==> config.mk <==
export PLATFORM = ihp-sg13g2
export DESIGN_NAME = seven_seg_capture
export DESIGN_NICKNAME = d
export VERILOG_FILES = /design/src/rtl/seven_seg_capture.sv
export SDC_FILE = /design/constraint.sdc
export NUM_CORES = 1
export LEC_CHECK = 0
export BUFFER_PORTS_ARGS = -buffer_cell sg13g2_buf_1
export CAP_MARGIN = 10
export CORE_ASPECT_RATIO = 0.8
export CORE_MARGIN = 20
export CORE_UTILIZATION = 50
export DETAILED_ROUTE_END_ITERATION = 8
export PLACE_DENSITY = 0.77
export SETUP_SLACK_MARGIN = 0.05
export SYNTH_ARGS = -nofsm -noshare
export SYNTH_HDL_FRONTEND = slang
export SYNTH_SLANG_ARGS = --single-unit
==> constraint.sdc <==
create_clock -name clk -period 1.2 [get_ports clk]
set_input_delay 0.12 -clock clk [delete_from_list [all_inputs] [get_ports clk]]
set_output_delay 0.12 -clock clk [all_outputs]
set_load 0.005 [all_outputs]
==> src/rtl/seven_seg_capture.sv <==
// Receive side of the multiplexed 4-digit seven-segment bus: filters each digit dwell,
// inverse-decodes it and assembles 4-digit frames. Define SEVEN_SEG_CAP_SYNC_EN for a 2-flop input synchronizer.
module seven_seg_capture #(
  parameter int STABLE_CYCLES = 4,
  parameter int CNT_W         = 8
) (
  input  logic             clk,
  input  logic             rst,
  input  logic [3:0]       an,
  input  logic [6:0]       seg,
  output logic [15:0]      frame,
  output logic             frame_valid,
  output logic             frame_changed,
  output logic [CNT_W-1:0] change_cnt,
  output logic             frame_err,
  output logic             err_anode,
  output logic             err_seg
);

  localparam int STAB_W = $clog2(STABLE_CYCLES + 1);
  localparam logic [STAB_W-1:0] STAB_DONE = STAB_W'(STABLE_CYCLES);
  // Idle bus: all anodes off, all (active-low) segments dark.
  localparam logic [10:0] BUS_IDLE = {4'hF, 7'h7F};

  // Inverse of the decoder table; segments active-low, seg = {g,f,e,d,c,b,a}.
  // Returns {known, code}.
  function automatic logic [4:0] seg_decode(input logic [6:0] p);
    case (p)
      7'b1000000: seg_decode = {1'b1, 4'h0};
      7'b1111001: seg_decode = {1'b1, 4'h1};
      7'b0100100: seg_decode = {1'b1, 4'h2};
      7'b0110000: seg_decode = {1'b1, 4'h3};
      7'b0011001: seg_decode = {1'b1, 4'h4};
      7'b0010010: seg_decode = {1'b1, 4'h5};
      7'b0000010: seg_decode = {1'b1, 4'h6};
      7'b1111000: seg_decode = {1'b1, 4'h7};
      7'b0000000: seg_decode = {1'b1, 4'h8};
      7'b0010000: seg_decode = {1'b1, 4'h9};
      7'b0001000: seg_decode = {1'b1, 4'hA};
      7'b0000011: seg_decode = {1'b1, 4'hB};
      7'b1000110: seg_decode = {1'b1, 4'hC};
      7'b0100001: seg_decode = {1'b1, 4'hD};
      7'b0000110: seg_decode = {1'b1, 4'hE};
      7'b0001110: seg_decode = {1'b1, 4'hF};
      default:    seg_decode = {1'b0, 4'hF};
    endcase
  endfunction

  logic [10:0] bus_in;

`ifdef SEVEN_SEG_CAP_SYNC_EN
  logic [10:0] sync1_q, sync2_q;

  always_ff @(posedge clk or negedge rst) begin
    if (!rst) begin
      sync1_q <= BUS_IDLE;
      sync2_q <= BUS_IDLE;
    end else begin
      sync1_q <= {an, seg};
      sync2_q <= sync1_q;
    end
  end

  assign bus_in = sync2_q;
`else
  assign bus_in = {an, seg};
`endif

  logic [10:0]       samp_q, prev_q;
  logic [STAB_W-1:0] stab_q, stab_d;
  logic [3:0]        mask_q, mask_d;
  logic [3:0]        bad_q, bad_d;
  logic [3:0][3:0]   dig_q, dig_d;
  logic [15:0]       frame_q, frame_d;
  logic              frame_valid_q, frame_valid_d;
  logic              frame_changed_q, frame_changed_d;
  logic [CNT_W-1:0]  change_cnt_q, change_cnt_d;
  logic              frame_err_q, frame_err_d;
  logic              err_anode_q, err_anode_d;
  logic              err_seg_q, err_seg_d;

  logic [3:0] s_an;
  logic [6:0] s_seg;
  logic [3:0] an_low;
  logic       one_low;
  logic       accept;
  logic       complete;
  logic [4:0] dec;

  assign s_an    = samp_q[10:7];
  assign s_seg   = samp_q[6:0];
  assign an_low  = ~s_an;
  assign one_low = (an_low != 4'd0) && ((an_low & (an_low - 4'd1)) == 4'd0);
  assign dec     = seg_decode(s_seg);

  // NOTE: every always_comb output gets a default first, so no path can leave a latch.
  always_comb begin
    stab_d          = 1'b1;
    mask_d          = mask_q;
    bad_d           = bad_q;
    dig_d           = dig_q;
    frame_d         = frame_q;
    frame_valid_d   = 1'b0;
    frame_changed_d = 1'b0;
    change_cnt_d    = change_cnt_q;
    frame_err_d     = frame_err_q;
    err_anode_d     = 1'b0;
    err_seg_d       = 1'b0;

    // Counter parks at STAB_DONE so a long dwell yields a single accept.
    if (samp_q == prev_q) begin
      stab_d = (stab_q == STAB_DONE) ? stab_q : stab_q + 1'b1;
    end
    accept = (stab_d == STAB_DONE) && (stab_q != STAB_DONE);

    complete = (mask_q == 4'hF);
    if (complete) begin
      mask_d        = 4'd0;
      bad_d         = 4'd0;
      frame_d       = dig_q;
      frame_valid_d = 1'b1;
      frame_err_d   = |bad_q;
      // frame_q doubles as the previous-frame register.
      if (dig_q != frame_q) begin
        frame_changed_d = 1'b1;
        if (change_cnt_q != {CNT_W{1'b1}}) begin
          change_cnt_d = change_cnt_q + 1'b1;
        end
      end
    end

    if (accept && (an_low != 4'd0)) begin
      if (one_low) begin
        for (int i = 0; i < 4; i++) begin
          if (an_low[i]) begin
            dig_d[i]  = dec[3:0];
            mask_d[i] = 1'b1;
            bad_d[i]  = ~dec[4];
          end
        end
        err_seg_d = ~dec[4];
      end else begin
        err_anode_d = 1'b1;
      end
    end
  end

  // NOTE: sequential state uses non-blocking assignments so every flop sees pre-edge values.
  // NOTE: the per-digit registers are reset too, so a frame can never expose stale digits.
  always_ff @(posedge clk or negedge rst) begin
    if (!rst) begin
      samp_q          <= BUS_IDLE;
      prev_q          <= BUS_IDLE;
      stab_q          <= '0;
      mask_q          <= 4'd0;
      bad_q           <= 4'd0;
      dig_q           <= '0;
      frame_q         <= 16'd0;
      frame_valid_q   <= 1'b0;
      frame_changed_q <= 1'b0;
      change_cnt_q    <= '0;
      frame_err_q     <= 1'b0;
      err_anode_q     <= 1'b0;
      err_seg_q       <= 1'b0;
    end else begin
      samp_q          <= bus_in;
      prev_q          <= samp_q;
      stab_q          <= stab_d;
      mask_q          <= mask_d;
      bad_q           <= bad_d;
      dig_q           <= dig_d;
      frame_q         <= frame_d;
      frame_valid_q   <= frame_valid_d;
      frame_changed_q <= frame_changed_d;
      change_cnt_q    <= change_cnt_d;
      frame_err_q     <= frame_err_d;
      err_anode_q     <= err_anode_d;
      err_seg_q       <= err_seg_d;
    end
  end

  assign frame         = frame_q;
  assign frame_valid   = frame_valid_q;
  assign frame_changed = frame_changed_q;
  assign change_cnt    = change_cnt_q;
  assign frame_err     = frame_err_q;
  assign err_anode     = err_anode_q;
  assign err_seg       = err_seg_q;

endmodule

# ---- Word level (Yosys, flattened, before mapping)
# Index checks and enable logic that the tools add are counted.
dict set report op_classes {
  bitwise_logic 3
  addsub 3
  reduce_logical 12
  n_eq_ne 22
  n_mux 24
}
# operator n
set op_table {}
lappend op_table {{$pmux W5 S16} 1}
lappend op_table {{$eq A7 B7 Y1 const B} 4}
lappend op_table {{$mux W4} 6}
lappend op_table {{$eq A7 B5 Y1 const B} 3}
lappend op_table {{$eq A7 B6 Y1 const B} 3}
lappend op_table {{$ne A16 B16 Y1} 1}
lappend op_table {{$mux W1} 15}
lappend op_table {{$reduce_and A3 Y1} 5}
lappend op_table {{$eq A7 B2 Y1 const B} 2}
lappend op_table {{$eq A7 B4 Y1 const B} 2}
lappend op_table {{$eq A11 B11 Y1} 1}
lappend op_table {{$add A8 B1 Y8 const B} 1}
lappend op_table {{$ne A8 B8 Y1 const B} 1}
lappend op_table {{$eq A7 B3 Y1 const B} 1}
lappend op_table {{$logic_not A7 Y1} 1}
lappend op_table {{$eq A3 B3 Y1 const B} 2}
lappend op_table {{$mux W3} 2}
lappend op_table {{$and A4 B4 Y4} 1}
lappend op_table {{$eq A4 B4 Y1 const B} 1}
lappend op_table {{$logic_not A4 Y1} 1}
lappend op_table {{$not A4 Y4} 1}
lappend op_table {{$reduce_bool A4 Y1} 1}
lappend op_table {{$reduce_or A4 Y1} 1}
lappend op_table {{$sub A4 B1 Y4 const B} 1}
lappend op_table {{other kinds (4)} 6}
dict set report word_totals {
  output_inout_bits 29
  word_cells 80
  input_bits 13
  reg_bits 78
}

# ---- Longest topological paths before layout
dict set report logic_depth {
  word_depth 7
  mapped_depth 7
  depth_no_buf 5
}

# ---- Worst setup path after synthesis
# OpenSTA, ideal clock, no wires.
dict set report synth_path {
  path_type {register to register}
  start {reg stab_q[0]}
  end {reg dig_q[1] in the netlist's numbering}
  period_less_slack_ps 1160
  path_stages_with_launch 7
  arrival_time_ps 1037
  path_slack_ps 40
  setup_time_ps 122
  n_path_buf 1
  required_ps 1078
  cell_sequence {dfrbpq_1 -> nand3b_1 -> or4_2 -> or4_1 -> buf_4 -> nor2b_1 -> a21oi_1}
}
dict set report synth_via {
  elab_chain_len 7
  elab_cells_between_ends 9
  cone_classes {1 x add/sub; 3 x eq/ne; 2 x mux; 3 x reduce/logical}
}
# element line_no
set synth_rtl {}
lappend synth_rtl {{start: declaration} 70} ;# logic [STAB_W-1:0] stab_q, stab_d;
lappend synth_rtl {{start signal: assignment} 168} ;# stab_q <= stab_d;
lappend synth_rtl {{$add A3 B1 Y3 or $eq A3 B3 Y1 (tied branches)} 112} ;# stab_d = (stab_q == STAB_DONE) ? stab_q : stab_q + 1'b1;
lappend synth_rtl {{$mux W3} 112}
lappend synth_rtl {{$mux W3} 111} ;# if (samp_q == prev_q) begin
lappend synth_rtl {{$eq A3 B3 Y1} 114} ;# accept = (stab_d == STAB_DONE) && (stab_q != STAB_DONE);
lappend synth_rtl {{$logic_and A1 B1 Y1 *} 114}
lappend synth_rtl {{$logic_and A1 B1 Y1 *} 132} ;# if (accept && (an_low != 4'd0)) begin
lappend synth_rtl {{$reduce_and A3 Y1 (no source line) *} -}
lappend synth_rtl {{end signal: assignment} 171} ;# dig_q <= dig_d;
lappend synth_rtl {{end: declaration} 73} ;# logic [3:0][3:0] dig_q, dig_d;
# Mark *: on every way between the ends. The rest lies on a longest branch, timed or not.
# A chain may end at the register's enable or synchronous reset.

# ---- Final worst setup path
dict set report layout_path {
  start {reg samp_q[1]}
  end {reg dig_q[12] in the netlist's numbering}
}
dict set report layout_via {
  elab_chain_len 6
  elab_cells_between_ends 23
  cone_classes {17 x eq/ne; 2 x mux; 4 x reduce/logical}
}
# element line_no
set layout_rtl {}
lappend layout_rtl {{start: declaration} 69} ;# logic [10:0] samp_q, prev_q;
lappend layout_rtl {{start signal: assignment} 166} ;# samp_q <= bus_in;
lappend layout_rtl {{$eq A11 B11 Y1} 111}
lappend layout_rtl {{$mux W3} 111}
lappend layout_rtl {{$eq A3 B3 Y1} 114}
lappend layout_rtl {{$logic_and A1 B1 Y1} 114}
lappend layout_rtl {{$logic_and A1 B1 Y1} 132}
lappend layout_rtl {{$reduce_and A3 Y1 (no source line)} -}
# Parallel ways exist; a longest one is shown, timed or not.

==> flow_summary.json <==
{
  "synthFlopType": "dfrbpq_1",
  "synth.area.top_cells": "dfrbpq_1 (59%), mux2_1 (4.7%), xor2_1 (4.7%), xnor2_1 (2.9%), o21ai_1 (2.8%)",
  "maxSlewViolCount": 0,
  "yosys.area.top_type_share_pct": 58.83,
  "yosysUniqueCellTypes": 30,
  "dr.pass1.iters": 4,
  "synth-xor-area-share_pct": 7.598,
  "vdd_ir_drop_max_uv": 25500,
  "rsz0062_at_grt": "yes",
  "grt_overflow": 0,
  "period_needed_ns": 1.204,
  "path_clk_slew_ns": 0.03,
  "slew_headroom_pct": 91.32,
  "rr_endpoint": "dig_q[12]",
  "timing.hold.ws_ns": 0.1394,
  "worst-r2r-setup-slack_ns": -0.004,
  "critPathCaptureType": "flip-flop",
  "synth_area_sq_mm": 0.006496,
  "worst_pin_slew_ns": 0.2176,
  "start_util_pct": 51.96,
  "critical_path.max_stage_delay_ns": 0.22,
  "grt_use_total_pct": 6.733,
  "drv_fanout": 1,
  "place_congestion": 0.4880,
  "root_buffer": "buf_4",
  "cp.arrival_ns": 1.41,
  "grt_pass1_vias": 2978,
  "synth_comb_area_leader": "simple AND/OR/NAND/NOR gates",
  "rows": 26,
  "cp_cell_sequence": "buf_8 -> buf_8 -> nand2b_1 -> nor3_1 -> nor3_2 -> nand4_1 -> buf_4 -> buf_4 -> a21oi_1",
  "nets": 510,
  "power_mw": 5.437,
  "ys_ff_latch": 78,
  "r2r_cells": 9,
  "ant_nets": 0,
  "grtUsagemetal3_pct": 10.61,
  "cp.required_ns": 1.40,
  "grt-busiest-layer": "Metal2",
  "critPathTopFamily": "simple AND/OR/NAND/NOR gates",
  "n_tap_cell": 0,
  "vias": 2800,
  "syn_avg_cell_area_sq_um": 19.93,
  "dieHeight_microns": 141.9,
  "area_delta_synth_final_pct": 30.56,
  "drt-vias-per-instance": 5.634,
  "clock_latency_ns": 0.33,
  "metal4_usage_pct": 0.09868,
  "cts.sinks": 78,
  "core_sq_mm": 0.01250,
  "cts_tree": "built",
  "hold_viol": 0,
  "status": "finished, violations left",
  "crit_path_top_delay_cell": "dfrbpq_2",
  "critPathKind": "flip-flop to flip-flop",
  "crit_buf_inv": 4,
  "grt_pass1_wl_mm": 18.40,
  "drc": 0,
  "worst_slack_ns": -0.003987,
  "cts_buffers": 17,
  "grt_max_degree": 17,
  "syn_nets": 339,
  "synth_warnings": 1,
  "first_iter_violations": 136,
  "synthMuxAreaShare_pct": 4.749,
  "synthSimpleGateAreaFrac_pct": 17.26,
  "synthTopCellsByCount": "dfrbpq_1 (78), inv_1 (27), xor2_1 (21)",
  "fillerInstances": 580,
  "maxCapViolations": 0,
  "layout-drive-gt1-share_pct": 19.52,
  "synth-compound-area-share_pct": 6.032,
  "ys_seq_area_share_pct": 58.83,
  "worstPathMaxFanout": 7,
  "dieArea_sq_mm": 0.02377,
  "setup.worst_path.start_class": "flip-flop",
  "leakage_nw": 311.6,
  "wl_per_cell_microns": 23.05,
  "h-tree-depth": 4,
  "r2r_start": "samp_q[1]",
  "p_per_area_mw_per_mm2": 641.1,
  "antenna_found_initial": 0,
  "pin_count": 42,
  "hpwlAfterDp_mm": 8.225,
  "setup_viol": 2,
  "routed_wl_mm": 11.46,
  "hp-class": "input port to asynchronous set/reset pin",
  "place.port_buffers": 41,
  "fmax_ghz": 0.8306,
  "gr-usage-metal2_pct": 17.11,
  "syn_inst": 326,
  "clk_path_buf_depth": 2,
  "synth_top_cell_by_area": "dfrbpq_1",
  "clock_skew_ns": 0.003327,
  "post-synth-top-count-cell": "dfrbpq_1",
  "violations": "fanout limit, setup timing",
  "period_share_pct": 100.3,
  "diodes": 0,
  "fp.dieW_microns": 167.4
}
## sequential cells by signal (all words and copies together), names as in the netlist
register and cells:
stab_q 3, prev_q 11, err_seg 1, frame_err 1, samp_q 11, mask_q 4
bad_q 4, frame 16, dig_q 16, frame_changed 1, err_anode 1, frame_valid 1
change_cnt 8
## cells by family after synthesis
logic type / count (synthesis)
AOI/OAI and AO/OA: 41
xor gates and xnor gates: 34
and+or+nand+nor: 112
buffers and inverters: 44
muxes: 17
DFF: 78
## stage by stage
| step | utilization [%] | TNS, ns | cell area, sq um | std cells | setup WS [ns] |
|---|---|---|---|---|---|
| floorplan | - | 0 | 6496 | 326 | 0.05102 |
| global placement | 58.30 | -0.1063 | 7288 | 435 | -0.03048 |
| detailed placement | 58.30 | -0.6956 | 7288 | 435 | -0.08266 |
| CTS | 65.79 | 0 | 8225 | 485 | 0.02357 |
| global route | 67.84 | -1.021 | 8481 | 497 | -0.07529 |
| finish | 67.84 | -0.006740 | 8481 | 497 | -0.003987 |
## where the power goes
part / switching (mW) / internal [mW] / total (mW)
sequential: 0.0200 / 3.53 / 3.55
clock: 0.644 / 1.01 / 1.65
combinational: 0.118 / 0.118 / 0.236
## final cells by class
type	instances	area, sq um	share of cell area (%)
flip-flops and latches	78	3845	45.34
repair buffers	169	1598	18.85
clock buffers	17	391.9	4.621
inverters	27	147.0	1.733
clock inverters	2	10.89	0.1284
multi-input cells	204	2488	29.33
## worst max-delay path by stage
stage	from	end	cells after the start
finish	samp_q[1]	dig_q[12]	9
CTS	samp_q[1]	dig_q[4]	7
floorplan	samp_q[2]	dig_q[1]	7
global route	samp_q[1]	dig_q[13]	7
global placement	samp_q[2]	dig_q[9]	6
detailed placement	samp_q[2]	dig_q[9]	6
## per-layer routing
metal / wire, microns / part of all wire [%] / vias up
Metal5: 0 / 0 / -
Metal3: 4881 / 43 / 67
Metal4: 377 / 3.3 / 0
Metal2: 6200 / 54 / 1195
Metal1: - / - / 1538
## worst register-to-register path: cells and delay by family (launching register included)
| family | cells | stage delay [ns] |
|---|---|---|
| simple gates | 4 | 0.40 |
| buf+inv | 4 | 0.37 |
| compound gates | 1 | 0.08 |
| flops | 1 | 0.22 |
## layout by cell type (no fill, tap or decap)
master,n
nor4_1,3
nand2b_1,4
dfrbpq_1,65
or2_1,4
nor2b_2,3
buf_2,16
dlygate4sd3_1,11
nor4_2,9
a21oi_1,13
inv_1,29
xor2_1,21
nand3b_1,3
buf_1,121
buf_8,26
or3_1,1
nor3_1,7
mux2_1,17
or4_1,7
nand3_1,15
nand4_1,11
a21oi_2,2
xnor2_1,13
buf_4,12
dfrbpq_2,13
a21o_1,3
nand2_2,4
or4_2,3
and2_1,4
a221oi_1,1
o21ai_1,20
and4_1,2
nor2b_1,9
nand2_1,8
nor3_2,5
and4_2,1
a22oi_1,2
nor2_2,3
nor2_1,6
## repair_timing
item	4_1_cts	5_1_grt
setup buffers	20	12
resized for setup	32	26
hold buffers	11	0
endpoints found under the setup margin	29	34
endpoints found under the hold margin	11	0
pin swaps	13	27
(Power assumes the default switching activity.)
